## src/rtl/trans_pkg.sv

```systemverilog
// Shared types and constants for the transaction-layer flow controller.
// Latency: n/a (definitions only).
// Backpressure: n/a.
package trans_pkg;
    localparam int TH_WIDTH  = 3;
    localparam int CNT_WIDTH = 5;
    localparam int NUM_OUT   = 4;
    localparam int IDX_WIDTH = 3;

    localparam logic [TH_WIDTH-1:0] DEF_TH_AF = 3'd6;
    localparam logic [TH_WIDTH-1:0] DEF_TH_AE = 3'd1;

    typedef enum logic [4:0] {
        ST_RESET  = 5'b00001,
        ST_INIT   = 5'b00010,
        ST_IDLE   = 5'b00100,
        ST_ACTIVE = 5'b01000,
        ST_ERROR  = 5'b10000
    } state_t;

    function automatic logic [NUM_OUT-1:0] dest_onehot(input logic [1:0] dest);
        return NUM_OUT'(1) << dest;
    endfunction
endpackage

```

## src/rtl/trans_flow_ctrl_if.sv

```systemverilog
// Handshake/status bundle between the flow controller and its FIFOs/consumers.
// Latency: n/a (wires only).
// Backpressure: carried by fifo_almost_full toward the controller.
interface trans_flow_ctrl_if;
    import trans_pkg::*;

    logic                  init;
    logic [TH_WIDTH-1:0]   th_almost_full_in;
    logic [TH_WIDTH-1:0]   th_almost_empty_in;
    logic                  main_empty;
    logic [1:0]            head_dest;
    logic [NUM_OUT-1:0]    fifo_almost_full;
    logic [NUM_OUT-1:0]    fifo_empty;
    logic [NUM_OUT:0]      fifo_error;
    logic [NUM_OUT-1:0]    pop_out;
    logic                  req;
    logic [IDX_WIDTH-1:0]  idx;

    logic [TH_WIDTH-1:0]   th_almost_full;
    logic [TH_WIDTH-1:0]   th_almost_empty;
    logic                  main_pop;
    logic [NUM_OUT-1:0]    demux_push;
    logic                  idle_out;
    logic                  active_out;
    logic                  error_out;
    logic [CNT_WIDTH-1:0]  data_out_cont;
    logic                  valid_cont;

    modport master (
        input  init, th_almost_full_in, th_almost_empty_in, main_empty, head_dest,
               fifo_almost_full, fifo_empty, fifo_error, pop_out, req, idx,
        output th_almost_full, th_almost_empty, main_pop, demux_push,
               idle_out, active_out, error_out, data_out_cont, valid_cont
    );

    modport slave (
        output init, th_almost_full_in, th_almost_empty_in, main_empty, head_dest,
               fifo_almost_full, fifo_empty, fifo_error, pop_out, req, idx,
        input  th_almost_full, th_almost_empty, main_pop, demux_push,
               idle_out, active_out, error_out, data_out_cont, valid_cont
    );
endinterface

```

## src/rtl/trans_cnt_bank.sv

```systemverilog
// Per-output pop counters with registered readout; TRANS_CTRL_CNT_SAT_EN selects saturate vs wrap.
// Latency: readout valid one cycle after rd_en.
// Backpressure: none, counts every enabled pop.
module trans_cnt_bank
    import trans_pkg::*;
(
    input  logic                 clk,
    input  logic                 reset_L,
    input  logic                 cnt_en,
    input  logic [NUM_OUT-1:0]   pop,
    input  logic                 rd_en,
    input  logic [IDX_WIDTH-1:0] rd_idx,
    output logic [CNT_WIDTH-1:0] rd_dat,
    output logic                 rd_vld
);
    logic [CNT_WIDTH-1:0] cnt [NUM_OUT];

`ifdef TRANS_CTRL_CNT_SAT_EN
    localparam logic [CNT_WIDTH-1:0] CNT_MAX = '1;
`endif

    always_ff @(posedge clk or negedge reset_L) begin
        if (!reset_L) begin
            for (int i = 0; i < NUM_OUT; i++) cnt[i] <= '0;
            rd_vld <= 1'b0;
            rd_dat <= '0;
        end else begin
            for (int i = 0; i < NUM_OUT; i++) begin
                if (cnt_en && pop[i]) begin
`ifdef TRANS_CTRL_CNT_SAT_EN
                    if (cnt[i] != CNT_MAX) cnt[i] <= cnt[i] + 1'b1;
`else
                    cnt[i] <= cnt[i] + 1'b1;
`endif
                end
            end
            // Samples the pre-increment value when a pop lands on the same edge.
            rd_vld <= rd_en;
            rd_dat <= (rd_en && !rd_idx[2]) ? cnt[rd_idx[1:0]] : '0;
        end
    end
endmodule

```

## src/rtl/trans_flow_ctrl.sv

```systemverilog
// Transaction-layer control FSM: thresholds, main-FIFO pop scheduling, 1-of-4 demux steering (counters: see TRANS_CTRL_CNT_SAT_EN).
// Latency: demux_push follows main_pop by one cycle (main FIFO read latency).
// Backpressure: head word stalls while its destination FIFO is almost-full; no reordering.
module trans_flow_ctrl
    import trans_pkg::*;
(
    input  logic               clk,
    input  logic               reset_L,
    trans_flow_ctrl_if.master  bus
);
    state_t              state;
    logic [TH_WIDTH-1:0] th_af_q;
    logic [TH_WIDTH-1:0] th_ae_q;
    logic                pend_q;
    logic [1:0]          dest_q;
    logic                main_pop;
    logic                cnt_en;
    logic                rd_en;

    assign main_pop = (state == ST_ACTIVE) && !bus.main_empty
                      && !bus.fifo_almost_full[bus.head_dest];

    // A word popped on the edge into ERROR must not be pushed.
    assign bus.demux_push      = (pend_q && state == ST_ACTIVE) ? dest_onehot(dest_q) : '0;
    assign bus.main_pop        = main_pop;
    assign bus.th_almost_full  = th_af_q;
    assign bus.th_almost_empty = th_ae_q;
    assign bus.idle_out        = (state == ST_IDLE);
    assign bus.active_out      = (state == ST_ACTIVE);
    assign bus.error_out       = (state == ST_ERROR);

    assign cnt_en = (state != ST_RESET) && (state != ST_ERROR);
    assign rd_en  = bus.req && (state == ST_IDLE);

    always_ff @(posedge clk or negedge reset_L) begin
        if (!reset_L) begin
            state   <= ST_RESET;
            th_af_q <= DEF_TH_AF;
            th_ae_q <= DEF_TH_AE;
            pend_q  <= 1'b0;
            dest_q  <= '0;
        end else begin
            pend_q <= main_pop;
            if (main_pop) dest_q <= bus.head_dest;
            if (state == ST_INIT) begin
                th_af_q <= bus.th_almost_full_in;
                th_ae_q <= bus.th_almost_empty_in;
            end

            if (state == ST_RESET) begin
                state <= ST_INIT;
            end else if (|bus.fifo_error) begin
                state <= ST_ERROR;
            end else begin
                case (state)
                    ST_INIT:   if (!bus.init) state <= ST_IDLE;
                    ST_IDLE: begin
                        if (bus.init)             state <= ST_INIT;
                        else if (!bus.main_empty) state <= ST_ACTIVE;
                    end
                    ST_ACTIVE: begin
                        if (bus.main_empty && (&bus.fifo_empty) && !pend_q)
                            state <= ST_IDLE;
                    end
                    default: ;
                endcase
            end
        end
    end

    trans_cnt_bank u_cnt_bank (
        .clk     (clk),
        .reset_L (reset_L),
        .cnt_en  (cnt_en),
        .pop     (bus.pop_out),
        .rd_en   (rd_en),
        .rd_idx  (bus.idx),
        .rd_dat  (bus.data_out_cont),
        .rd_vld  (bus.valid_cont)
    );
endmodule

```

## src/flat_wrapper.sv

```systemverilog
// flat-port wrapper written by rule: the top's interface ports become plain ports
module trans_flow_ctrl_flat import trans_pkg::*;
  (clk, reset_L, bus_init, bus_th_almost_full_in, bus_th_almost_empty_in, bus_main_empty, bus_head_dest, bus_fifo_almost_full, bus_fifo_empty, bus_fifo_error, bus_pop_out, bus_req, bus_idx, bus_th_almost_full, bus_th_almost_empty, bus_main_pop, bus_demux_push, bus_idle_out, bus_active_out, bus_error_out, bus_data_out_cont, bus_valid_cont);
  trans_flow_ctrl_if bus_i ();
  input  logic clk;
  input  logic reset_L;
  input wire logic [$bits(bus_i.init)-1:0] bus_init;
  input wire logic [$bits(bus_i.th_almost_full_in)-1:0] bus_th_almost_full_in;
  input wire logic [$bits(bus_i.th_almost_empty_in)-1:0] bus_th_almost_empty_in;
  input wire logic [$bits(bus_i.main_empty)-1:0] bus_main_empty;
  input wire logic [$bits(bus_i.head_dest)-1:0] bus_head_dest;
  input wire logic [$bits(bus_i.fifo_almost_full)-1:0] bus_fifo_almost_full;
  input wire logic [$bits(bus_i.fifo_empty)-1:0] bus_fifo_empty;
  input wire logic [$bits(bus_i.fifo_error)-1:0] bus_fifo_error;
  input wire logic [$bits(bus_i.pop_out)-1:0] bus_pop_out;
  input wire logic [$bits(bus_i.req)-1:0] bus_req;
  input wire logic [$bits(bus_i.idx)-1:0] bus_idx;
  output wire logic [$bits(bus_i.th_almost_full)-1:0] bus_th_almost_full;
  output wire logic [$bits(bus_i.th_almost_empty)-1:0] bus_th_almost_empty;
  output wire logic [$bits(bus_i.main_pop)-1:0] bus_main_pop;
  output wire logic [$bits(bus_i.demux_push)-1:0] bus_demux_push;
  output wire logic [$bits(bus_i.idle_out)-1:0] bus_idle_out;
  output wire logic [$bits(bus_i.active_out)-1:0] bus_active_out;
  output wire logic [$bits(bus_i.error_out)-1:0] bus_error_out;
  output wire logic [$bits(bus_i.data_out_cont)-1:0] bus_data_out_cont;
  output wire logic [$bits(bus_i.valid_cont)-1:0] bus_valid_cont;
  assign bus_i.init = bus_init;
  assign bus_i.th_almost_full_in = bus_th_almost_full_in;
  assign bus_i.th_almost_empty_in = bus_th_almost_empty_in;
  assign bus_i.main_empty = bus_main_empty;
  assign bus_i.head_dest = bus_head_dest;
  assign bus_i.fifo_almost_full = bus_fifo_almost_full;
  assign bus_i.fifo_empty = bus_fifo_empty;
  assign bus_i.fifo_error = bus_fifo_error;
  assign bus_i.pop_out = bus_pop_out;
  assign bus_i.req = bus_req;
  assign bus_i.idx = bus_idx;
  assign bus_th_almost_full = bus_i.th_almost_full;
  assign bus_th_almost_empty = bus_i.th_almost_empty;
  assign bus_main_pop = bus_i.main_pop;
  assign bus_demux_push = bus_i.demux_push;
  assign bus_idle_out = bus_i.idle_out;
  assign bus_active_out = bus_i.active_out;
  assign bus_error_out = bus_i.error_out;
  assign bus_data_out_cont = bus_i.data_out_cont;
  assign bus_valid_cont = bus_i.valid_cont;
  trans_flow_ctrl u_core (.clk(clk), .reset_L(reset_L), .bus(bus_i));
endmodule
```

## config.mk

```make
export PLATFORM = asap7
export DESIGN_NAME = trans_flow_ctrl_flat
export DESIGN_NICKNAME = d
export VERILOG_FILES = /design/src/rtl/trans_pkg.sv /design/src/rtl/trans_flow_ctrl_if.sv /design/src/rtl/trans_cnt_bank.sv /design/src/rtl/trans_flow_ctrl.sv /design/src/flat_wrapper.sv
export SDC_FILE = /design/constraint.sdc
export NUM_CORES = 1
export LEC_CHECK = 0
export ABC_AREA = 1
export CAP_MARGIN = 20
export CORE_AREA = 1 1 9 9.2
export CORNER = WC
export CTS_CLUSTER_DIAMETER = 30
export DETAILED_ROUTE_END_ITERATION = 10
export DIE_AREA = 0 0 10 10.2
export DONT_BUFFER_PORTS = 1
export PLACE_DENSITY = 0.85
export SYNTH_ARGS = -nofsm -noshare
export SYNTH_HDL_FRONTEND = slang
export SYNTH_SLANG_ARGS = --single-unit
```

## constraint.sdc

```tcl
# times in ps, capacitances in fF
create_clock -name clk -period 690 [get_ports clk]
set_clock_uncertainty 15 [all_clocks]
set_input_delay 138 -clock clk [delete_from_list [all_inputs] [get_ports clk]]
set_output_delay 138 -clock clk [all_outputs]
set_load 2 [all_outputs]
```

Word level (Yosys, flattened, before mapping)
Cells that the tools add are included.
- shifts and indexed selects: 1
- multiplexer cells: 14
- add/sub/neg operators: 4
- equal/unequal tests: 10
- magnitude comparators: 2
- bitwise logic cells: 1
- reduce and logical (&&, ||, !) cells: 20
- operators with widths (operator ; count):
    $mux W5 ; 9
    $add A5 B1 Y5 const B ; 4
    $pmux W5 S3 ; 1
    $logic_and A1 B1 Y1 ; 12
    $bmux W5 S2 ; 1
    $reduce_and A4 Y1 ; 2
    $eq A5 B1 Y1 const B ; 1
    $eq A5 B2 Y1 const B ; 1
    $eq A5 B3 Y1 const B ; 1
    $eq A5 B4 Y1 const B ; 1
    $eq A5 B5 Y1 const B ; 1
    $ne A5 B1 Y1 const B ; 1
    $ne A5 B3 Y1 const B ; 1
    $ne A5 B5 Y1 const B ; 1
    $reduce_bool A5 Y1 ; 1
    $reduce_or A5 Y1 ; 1
    $logic_not A1 Y1 ; 4
    $mux W4 ; 1
    $ne A4 B1 Y1 const B ; 1
    $ne A4 B4 Y1 const B ; 1
    $shl A1 B2 Y4 const A ; 1
    $ge A3 B3 Y1 const B ; 1
    $lt A2 B3 Y1 const B ; 1
    $not A2 Y3 ; 1
    other kinds (2) ; 2
- register bits: 40
- word-level logic and storage cells: 63
- output and inout port bits: 20

Logic depth before layout (Yosys ltp)
Gate-level depths: netlist of the first run.
- depth in word-level cells: 7
- gate-level depth with buffers: 11

Hierarchy
From an unflattened synthesis of the first run, not the netlist that was laid out.
- cell total of the unflattened synthesis: 257
- area total of the unflattened synthesis: 37.048 um^2
- by module, submodules not included (module ; cells each ; seq. area each (um^2) ; area an instance (um^2) ; times used):
    trans_cnt_bank ; 132 ; 9.856 ; 21.112 ; 1
    trans_flow_ctrl ; 125 ; 5.307 ; 15.936 ; 1

Worst setup path before layout of the first run
Ideal clock, no wire load.
- kind: flip-flop to output port
- start: register u_core.state[2]
- end: output port bus_main_pop
- path buffers: 1
- setup slack: 225.8 ps
- stages on the path, launching flop included: 7
- required time: 537.0 ps
- arrival: 311.2 ps
- cell sequence: DFFASRHQNx1 > INVx1 > NOR2x1 > NAND2x2 > INVx3 > AND4x1 > BUFx6f
- cells in the longest elaborated chain, start to end: 3
- RTL lines (element ; line ; RTL):
    start, declared ; trans_flow_ctrl.sv:11 ; state_t state;
    start signal, assigned ; trans_flow_ctrl.sv:37 ; state <= ST_RESET;
    start signal, assigned ; trans_flow_ctrl.sv:51 ; state <= ST_INIT;
    start signal, assigned ; trans_flow_ctrl.sv:53 ; state <= ST_ERROR;
    $eq A5 B4 Y1 ; - ;
    net bus_active_out ; flat_wrapper.sv:23 ; output wire logic [$bits(bus_i.active_out)-1:0] bus_active_out;
    $logic_and A1 B1 Y1 ; trans_flow_ctrl.sv:20 ; assign main_pop = (state == ST_ACTIVE) && !bus.main_empty
    $logic_and A1 B1 Y1 ; trans_flow_ctrl.sv:21 ; && !bus.fifo_almost_full[bus.head_dest];
    end, declared ; flat_wrapper.sv:20 ; output wire logic [$bits(bus_i.main_pop)-1:0] bus_main_pop;
The timed path passes the listed nets, and every way through them passes these cells.

Worst setup path after layout of the first run
Ends and elaborated chain as after synthesis.

==> results of run 1 <==
==> sequential cells by signal (all words and copies together) (netlist names) <==
signal                      count
u_core.dest_q                   2
u_core.bus.th_almost_full       3
u_core.u_cnt_bank.rd_vld        1
u_core.bus.th_almost_empty      3
u_core.u_cnt_bank.cnt          20
u_core.u_cnt_bank.rd_dat        5
u_core.pend_q                   1
u_core.state                    5
==> worst max-delay path, stage by stage, from the launching register on <==
cell and delay [ps]:
DFFASRHQNx1 141, INVx1 43, NOR2x1 31, NAND2x2 29, INVx3 20, AND4x1 87
==> where the power goes <==
group / internal (uW) / total (uW) / switching [uW]
registers: 54.5 / 67.3 / 12.7
logic: 31.7 / 58.7 / 26.8
clock network: 16.2 / 34.6 / 18.4
==> final cells by class <==
type	count	area, um^2
multi-input cells	171	19.3
well taps	60	1.75
tie cells	40	1.75
repair buffers	1	0.146
fillers	336	23.2
clock buffers	7	0.773
clock inverters	1	0.102
inverters	46	2.10
flip-flops and latches	40	15.2
==> through the flow <==
stage | hold WS (ps) | total power, uW | setup slack [ps] | util | area (um^2)
after floorplan | 80.2 | 121 | 226 | - | 39.0
final | 32.1 | 161 | 102 | 0.639 | 41.1
after global routing | 25.9 | 166 | 83.5 | 0.639 | 41.1
after detailed placement | 86.5 | 126 | 193 | 0.623 | 40.0
after global placement | 85.5 | 125 | 207 | 0.623 | 40.0
after CTS | 32.4 | 161 | 102 | 0.639 | 41.1
==> synthesized netlist by cell type (2+ instances only) <==
cell / instances
BUFx2: 2
INVx3: 2
AO21x1: 16
NAND2x2: 5
NOR2x2: 6
INVx2: 2
XOR2x1: 4
BUFx6f: 4
OA21x2: 19
XOR2x2: 12
DFFASRHQNx1: 40
INVx1: 42
OAI21x1: 22
NAND3x1: 6
NAND2x1: 27
XNOR2x2: 4
AND2x2: 2
NOR3x1: 2
AOI21x1: 6
NOR2x1: 27
AND3x1: 8
==> per-layer routing <==
layer,track usage,vias to the layer above
M2,0.159,1200
M7,0,-
M6,0,0
M3,0.152,139
M4,0.0333,25
M1,-,859
M5,0.0223,0
==> worst max-delay path by stage <==
stage | from | to | slack [ps] | depth (start not counted)
floorplan | u_core.state[2] | bus_main_pop | 226 | 6
global placement | u_core.state[4] | u_core.state[2] | 207 | 7
detailed placement | u_core.state[4] | u_core.state[2] | 193 | 7
CTS | u_core.state[2] | bus_main_pop | 102 | 5
global route | u_core.state[2] | bus_main_pop | 84 | 5
finish | u_core.state[2] | bus_main_pop | 102 | 5
==> cell families (layout without fill, tap and decap cells) <==
| kind of cell | count (synthesis) | in the layout | share of synthesized area |
|---|---|---|---|
| xor gates and xnor gates | 20 | 20 | 0.0875 |
| and+or+nand+nor | 88 | 88 | 0.252 |
| AOI/OAI and AO/OA | 63 | 63 | 0.177 |
| buffers and inverters | 52 | 55 | 0.0758 |
| DFF | 40 | 40 | 0.406 |
| other | 1 | 40 | 0.00117 |
==> what timing repair did <==
item                                    4_1_cts  5_1_grt
hold buffers                                  1        0
endpoints found under the setup margin        0        0
hold endpoints to repair                     40        0
==> flow_summary_export.csv, run 1 <==
group,metric,value,unit
routing,wl_m2,207,um
setup_path,r2r_start,"u_core.state[4]",
pwr,peakVddDrop,1130,uV
global_route,grt_overflow,0,
floorplan,die_area,102,um^2
setup_path,r2r_setup_slack,191,ps
global_route,grt.total_usage,0.0750,
global_route,grt_pass1_vias,2169,
placed_design,dpl.hpwl,474,um
synthesis,synth_warnings,1,
clocking,cts_buffers,5,
synthesis,synth_area_leader_cell,"DFFASRHQNx1",
routing,dr_wl_m4,78,um
setup_path,crit_required,537,ps
synthesis,synthTopCellsByArea,"DFFASRHQNx1, OAI21x1, NAND2x1",
routing,drt_wl_total,591,um
min_path,hold-path-cell-count,1,
min_path,hold-path-endpoint,"u_core.u_cnt_bank.rd_vld",
sta,fmax,1700,MHz
synthesis,netlist-cell-type-count,27,
cells_and_area,final_common_cell,"INVx1",
routing,ant_nets,0,
setup_path,crit_path_end_kind,"primary output",
clocking,clk_latency,81,ps
setup_path,critPathMaxFanout,6,
global_route,grt_pass1_wl,978,um
pwr,p_leak,0.396,uW
setup_path,critPathArrivalTime,435,ps
setup_path,r2r_end,"u_core.state[2]",
placed_design,port-buffer-count,0,
outcome,status,"finished, final reports clean",
sta,period_needed,588,ps
synthesis,postSynthCellCount,264,
sta,finalCritPeriodShare,0.852,
routing,vias_per_cell,6.07,
cells_and_area,antenna_cells,0,
routing,detail_route.first_pass.iterations,2,
floorplan,initial_core_util,0.580,
sta,finalHoldViolCount,0,
routing,drc,0,
clocking,cts_tree,"done",
cells_and_area,drive_gt1_frac,0.209,
cells_and_area,final_cells,366,
cells_and_area,nNetsFinal,338,
setup_path,reg2regPathDepth,7,
setup_path,path_class,"reg2out",
global_route,grt_max_degree,41,
cells_and_area,syn2layout_area_growth,10.0,%
min_path,hp-class,"in2reg",
routing,initialDrtViolationCount,52,
sta,slew_viol_final,0,
floorplan,die-height,10.2,um
clocking,cts_setup_buffers,0,
sta,rsz0062_at_grt,"false",
setup_path,start_kind,"flip-flop",
floorplan,row_count,30,
synthesis,ys_seq_area_frac,0.406,
synthesis,syn-cell-area,37.3,um^2
clocking,root_buffer,"BUFx2",
clocking,clock_path_buffers,2,
placed_design,place_congestion,0.549,
synthesis,ys_ff_latch,40,
routing,vias,2223,
floorplan,fp.dieW,10,um
job,drv_cap,0,
synthesis,async_reset_ff_frac,1.00,
routing,wl_per_cell,1.61,um
synthesis,syn-mean-instance-area,0.141,um^2
cells_and_area,final_cell_mix,"INVx1, DFFASRHQNx1, TIEHIx1",
routing,route.m3.wl,284,um
pwr,p_per_area,3910,nW/um^2
sta,report.final.setup_viol,0,
synthesis,synth_ff_type,"DFFASRHQNx1",
routing,dr.max_layer_used,"M5",
min_path,hold_path_startpoint,"bus_req",
floorplan,ios,53,
clocking,clock_sinks,40,
sta,slew_headroom,0.442,
clocking,cts-htree-levels,2,
synthesis,synth_top_area_share,0.406,
sta,worst_slew_pin_slew,179,ps
clocking,clkTransAtPathRegs,62,ps
floorplan,core,64.3,um^2
placed_design,post-place-cells,357,
sta,finalSetupTns,0,ps
Note: power is estimated with default switching activity, not from simulation.
==> run 2: changes to the inputs <==
--- a/config.mk
+++ b/config.mk
@@ -5,15 +5,15 @@
 export SDC_FILE = /design/constraint.sdc
 export NUM_CORES = 1
 export LEC_CHECK = 0
-export ABC_AREA = 1
 export CAP_MARGIN = 20
-export CORE_AREA = 1 1 9 9.2
+export CORE_AREA = 1 1 8.4 8.6
 export CORNER = WC
 export CTS_CLUSTER_DIAMETER = 30
 export DETAILED_ROUTE_END_ITERATION = 10
-export DIE_AREA = 0 0 10 10.2
+export DIE_AREA = 0 0 9.4 9.6
 export DONT_BUFFER_PORTS = 1
 export PLACE_DENSITY = 0.85
+export SKIP_CTS_REPAIR_TIMING = 1
 export SYNTH_ARGS = -nofsm -noshare
 export SYNTH_HDL_FRONTEND = slang
 export SYNTH_SLANG_ARGS = --single-unit
==> run 2 against run 1 <==
  * Total power is 47% lower
  * Cell count decreased by 13%
  * Critical path depth did not move
  * Synthesized cell count shrank 16%
  * Non-clock buffer count unchanged
  * Sequential cell count is the same
  * Global-route usage about the same
  * Via count is 8.8% lower
  * Synthesized area fell by 15%
  * Critical path type unchanged
==> flow_summary_export.csv, run 2 <==
group,metric,value,unit
outcome,status,"finished, final reports clean",
sta,report.final.setup_viol,0,
cells_and_area,postLayoutCellArea,35.2,um^2
floorplan,row_count,27,
synthesis,synth_ff_type,"DFFASRHQNx1",
sta,fin_ws,75.5,ps
routing,drc,0,
synthesis,postSynthCellCount,222,
cells_and_area,reg_top3,"u_core.u_cnt_bank.cnt x20, u_core.state x5, u_core.u_cnt_bank.rd_dat x5",
setup_path,slowest_delay,123,ps
routing,vias,2028,
sta,fmax,1630,MHz
floorplan,die-height,9.60,um
synthesis,async_reset_ff_frac,1.00,
min_path,hp-class,"in2async",
global_route,grt_pass1_wl,852,um
cells_and_area,final_common_cell,"INVx1",
synthesis,ys_ff_latch,40,
sta,holdWs,34.0,ps
synthesis,ys_top_cells_by_count,"INVx1, DFFASRHQNx1, NAND2x1, NOR2x1, OA211x2",
setup_path,path_class,"reg2out",
floorplan,core,53.5,um^2
routing,vias_per_cell,6.38,
global_route,grt_overflow,0,
clocking,clock_path_buffers,2,
cells_and_area,antenna_cells,0,
setup_path,crit_path_cell_trace,"INVx1 > AND5x1 > INVx1 > OR4x1 > INVx1",
routing,drt_wl_total,521,um
placed_design,place_congestion,0.526,
clocking,cts_buffers,5,
cells_and_area,final_cell_mix,"INVx1, DFFASRHQNx1, TIEHIx1",
sta,slew_headroom,0.396,
floorplan,ios,53,
sta,period_needed,614,ps
synthesis,netlist-cell-type-count,31,
sta,finalCritPeriodShare,0.891,
placed_design,dpl.hpwl,406,um
cells_and_area,largest_reg_flops,20,
setup_path,crit_path_frequent_cell,"INVx1",
sta,rsz0062_at_grt,"false",
pwr,p_per_area,2410,nW/um^2
synthesis,synth_top_area_share,0.480,
cells_and_area,drive_gt1_frac,0.208,
setup_path,critPathMaxFanout,9,
global_route,grt_max_degree,41,
clocking,clock_sinks,40,
global_route,grt_pass1_vias,1906,
synthesis,synthTopCellsByArea,"DFFASRHQNx1, INVx1, OA211x2",
placed_design,pre_cts_slack,174,ps
routing,wl_per_cell,1.64,um
routing,ant_nets,0,
placed_design,port-buffer-count,0,
sta,slew_viol_final,0,
setup_path,crit_path_end_kind,"primary output",
setup_path,critPathArrivalTime,461,ps
synthesis,syn-mean-instance-area,0.142,um^2
sta,finalHoldViolCount,0,
floorplan,fp.dieW,9.40,um
synthesis,synth_area_leader_cell,"DFFASRHQNx1",
synthesis,synth_warnings,1,
placed_design,place_area,34.3,um^2
cells_and_area,syn2layout_area_growth,11.3,%
setup_path,crit_required,537,ps
clocking,clk_latency,79,ps
pwr,p_leak,0.295,uW
sta,worst_slew_pin_slew,193,ps
clocking,clkTransAtPathRegs,51,ps
setup_path,start_kind,"flip-flop",
routing,detail_route.first_pass.iterations,2,
cells_and_area,largest-register,"u_core.u_cnt_bank.cnt",
clocking,cts-htree-levels,2,
job,drv_cap,0,
global_route,grt.total_usage,0.0750,
floorplan,initial_core_util,0.590,
synthesis,post-synth-top-count-cell,"INVx1",
pwr,peakVddDrop,748,uV
sta,finalSetupTns,0,ps
clocking,root_buffer,"BUFx2",
synthesis,ys_seq_area_frac,0.480,
clocking,cts_tree,"done",
setup_path,crit_slowest_cell,"DFFASRHQNx1",
synthesis,syn-cell-area,31.6,um^2
floorplan,die_area,90.2,um^2
cells_and_area,nNetsFinal,296,
routing,initialDrtViolationCount,24,
## run 2: cell types whose count changed after synthesis, sizes merged, moves of 11 or more
cell,before,now
OAI21,22,4
NOR2,33,16
NAND2,32,16
OA211,0,13
XOR2,16,5
## run 2: metrics by stage
step	total power, uW	util	cells
after floorplan	56.5	-	261
after global placement	56.7	0.641	309
after detailed placement	57.0	0.641	309
after CTS	84.2	0.654	317
after global routing	87.7	0.657	318
final	84.9	0.657	318
## run 2: cell type report
cell class	instances	area, um^2
Clock buffer	8	0.685
Fill cell	299	18.4
Inverter	46	2.03
Multi-Input combinational cell	129	13.8
Sequential cell	40	15.2
Tap cell	54	1.57
Tie cell	40	1.75
Timing Repair Buffer	1	0.146
## run 2: critical path: cells and delay by family, from the launching register on
kind	cells	cell delay [ps]
and+or+nand+nor	2	170
DFF	1	123
buffers and inverters	3	88
## run 2: cells by family (layout without fill, tap and decap cells)
family,count (synthesis),count (layout),share of synthesized area
flops,40,40,0.480
buf+inv,52,55,0.0812
compound gates,42,42,0.149
other cells,1,40,0.00138
simple gates,74,74,0.222
xor+xnor,13,13,0.0669
## run 2: worst paths after layout
check	start	depth (start not counted)	slack [ps]	to
max in group asynchronous	reset_L	1	550	u_core.bus.th_almost_empty[0]
worst max register to register	u_core.state[1]	5	190	u_core.state[3]
worst max-delay path	u_core.state[3]	5	76	bus_demux_push[3]
worst min register to register	u_core.state[1]	1	81	u_core.state[1]
worst min-delay path	reset_L	1	34	u_core.state[3]
min in group clk	bus_req	1	39	u_core.u_cnt_bank.rd_vld
## run 2: per-layer routing
metal	GRT usage	wire length, um	up-vias	share of wire
M1	-	-	773	-
M7	0	0	-	0
M2	0.152	175	1092	0.34
M6	0	0	0	0
M5	0.0428	39	0	0.075
M3	0.138	236	127	0.45
M4	0.0397	70	36	0.13
## run 2: report_power, final
group / switching (uW) / internal (uW)
logic: 5.68 / 5.66
clock network: 16.1 / 11.8
registers: 2.79 / 42.6
total: 24.6 / 60.0
==> run 3: changes to the inputs <==
==> constraint.sdc (replaced) <==
# times in ps, capacitances in fF
create_clock -name clk -period 720 [get_ports clk]
set_clock_uncertainty 15 [all_clocks]
set_input_delay 144 -clock clk [delete_from_list [all_inputs] [get_ports clk]]
set_output_delay 144 -clock clk [all_outputs]
set_load 2 [all_outputs]
==> run 3 against run 2 <==
  * Worst setup slack better by 24 ps
  * Combinational power down 13%
  * Critical path depth unchanged
  * Die area stayed put
  * Cell count unchanged
  * Sequential cell count unchanged
  * Cell area is 0.21% lower
  * Sequential share of layout area rose by 0.090 points
  * Worst hold slack got worse by 27 ps
  * Clock-buffer cell count is the same
  * Total power down 5.4%
  * Largest cell class unchanged
==> flow_summary_export.csv, run 3 (synthesis results as in run 2) <==
group,metric,value,unit
outcome,status,"finished, final reports clean",
sta,finalSetupTns,0,ps
routing,wl_m2,180,um
sta,slew_headroom,0.389,
setup_path,crit_path_end_kind,"primary output",
floorplan,die_area,90.2,um^2
cells_and_area,drive_gt1_frac,0.208,
placed_design,place_congestion,0.523,
global_route,grt_pass1_vias,1940,
routing,drt_wl_total,528,um
clocking,clock_sinks,40,
setup_path,crit_required,561,ps
clocking,clk_latency,78,ps
setup_path,critPathArrivalTime,461,ps
clocking,cts-htree-levels,2,
clocking,clkTransAtPathRegs,50,ps
sta,report.final.setup_viol,0,
floorplan,ios,53,
floorplan,die-height,9.60,um
floorplan,fp.dieW,9.40,um
setup_path,start_kind,"flip-flop",
cells_and_area,nNetsFinal,296,
cells_and_area,reg_top3,"u_core.u_cnt_bank.cnt x20, u_core.state x5, u_core.u_cnt_bank.rd_dat x5",
sta,finalHoldViolCount,0,
pwr,p_leak,0.293,uW
sta,fmax,1610,MHz
floorplan,initial_core_util,0.590,
sta,slew_viol_final,0,
cells_and_area,largest-register,"u_core.u_cnt_bank.cnt",
floorplan,core,53.5,um^2
routing,initialDrtViolationCount,78,
placed_design,place_area,34.3,um^2
setup_path,path_class,"reg2out",
sta,worst_slew_pin_slew,196,ps
routing,vias_per_cell,6.39,
routing,wl_per_cell,1.66,um
routing,detail_route.first_pass.iterations,2,
global_route,grt.total_usage,0.0750,
sta,rsz0062_at_grt,"false",
cells_and_area,largest_reg_flops,20,
routing,drc,0,
cells_and_area,final_cell_mix,"INVx1, DFFASRHQNx1, TIEHIx1",
pwr,peakVddDrop,772,uV
cells_and_area,antenna_cells,0,
sta,finalCritPeriodShare,0.861,
cells_and_area,final_common_cell,"INVx1",
clocking,cts_tree,"done",
cells_and_area,nFillCells,297,
min_path,hp-class,"in2async",
placed_design,dpl.hpwl,406,um
placed_design,port-buffer-count,0,
clocking,root_buffer,"BUFx2",
floorplan,row_count,27,
clocking,cts_buffers,5,
global_route,grt_max_degree,41,
cells_and_area,postLayoutCellArea,35.1,um^2
routing,route.m3.wl,244,um
pwr,p_per_area,2290,nW/um^2
setup_path,critPathMaxFanout,9,
routing,dr_wl_m4,70,um
global_route,grt_pass1_wl,864,um
cells_and_area,syn2layout_area_growth,11.1,%
routing,vias,2032,
routing,ant_nets,0,
sta,period_needed,620,ps
clocking,clock_path_buffers,2,
job,drv_cap,0,
global_route,grt_overflow,0,
[run 3: changes by cell type in the layout (fill, tap and decap cells not counted)]
cell and change:
BUFx6f -1, BUFx2 +1
[run 3: final timing paths]
path	from	endpoint	slack, ps	depth (start not counted)
max in group asynchronous	reset_L	u_core.state[0]	620	1
hold reg to reg	u_core.state[1]	u_core.state[1]	85	1
hold / removal	reset_L	u_core.bus.th_almost_full[2]	7	0
setup reg to reg	u_core.state[1]	u_core.state[3]	206	5
setup / recovery	u_core.state[3]	bus_demux_push[3]	100	5
min in group clk	bus_head_dest[1]	u_core.dest_q[1]	46	1
[run 3: per-layer routing]
| layer | share of wire | vias to the layer above | GRT usage |
|---|---|---|---|
| M7 | 0 | - | 0 |
| M4 | 0.13 | 35 | 0.0351 |
| M1 | - | 772 | - |
| M2 | 0.34 | 1085 | 0.157 |
| M5 | 0.063 | 0 | 0.0336 |
| M3 | 0.46 | 140 | 0.144 |
| M6 | 0 | 0 | 0 |
[run 3: layout make-up]
class                   count  area [um^2]  share of cell area
flip-flops and latches     40         15.2               0.432
multi-input cells         129         13.8               0.394
inverters                  46         2.03              0.0577
tie cells                  40         1.75              0.0499
well taps                  54         1.57              0.0449
clock buffers               8        0.685              0.0195
repair buffers              1       0.0729             0.00208
[run 3: through the flow]
| stage | util | power, uW | instances | hold slack [ps] | setup WS, ps |
|---|---|---|---|---|---|
| global placement | 0.641 | 54.3 | 309 | 80.7 | 200 |
| detailed placement | 0.641 | 54.6 | 309 | 84.6 | 198 |
| global route | 0.656 | 82.7 | 318 | 1.38 | 81.7 |
| CTS | 0.654 | 80.5 | 317 | -1.95 | 102 |
| floorplan | - | 54.1 | 261 | 75.1 | 228 |
| finish | 0.656 | 80.3 | 318 | 6.73 | 99.8 |
[run 3: where the power goes]
group / total [uW] / internal (uW) / switching [uW] / leakage (uW)
Sequential: 43.5 / 40.8 / 2.66 / 0.0940
Clock: 26.7 / 11.3 / 15.4 / 0.00990
Combinational: 10.0 / 5.32 / 4.53 / 0.189
Total: 80.3 / 57.4 / 22.6 / 0.293
[run 3: critical path, cell delays in order (launching register included)]
cell and delay (ps):
DFFASRHQNx1 123, INVx1 36, AND5x1 109, INVx1 27, OR4x1 61, INVx1 25
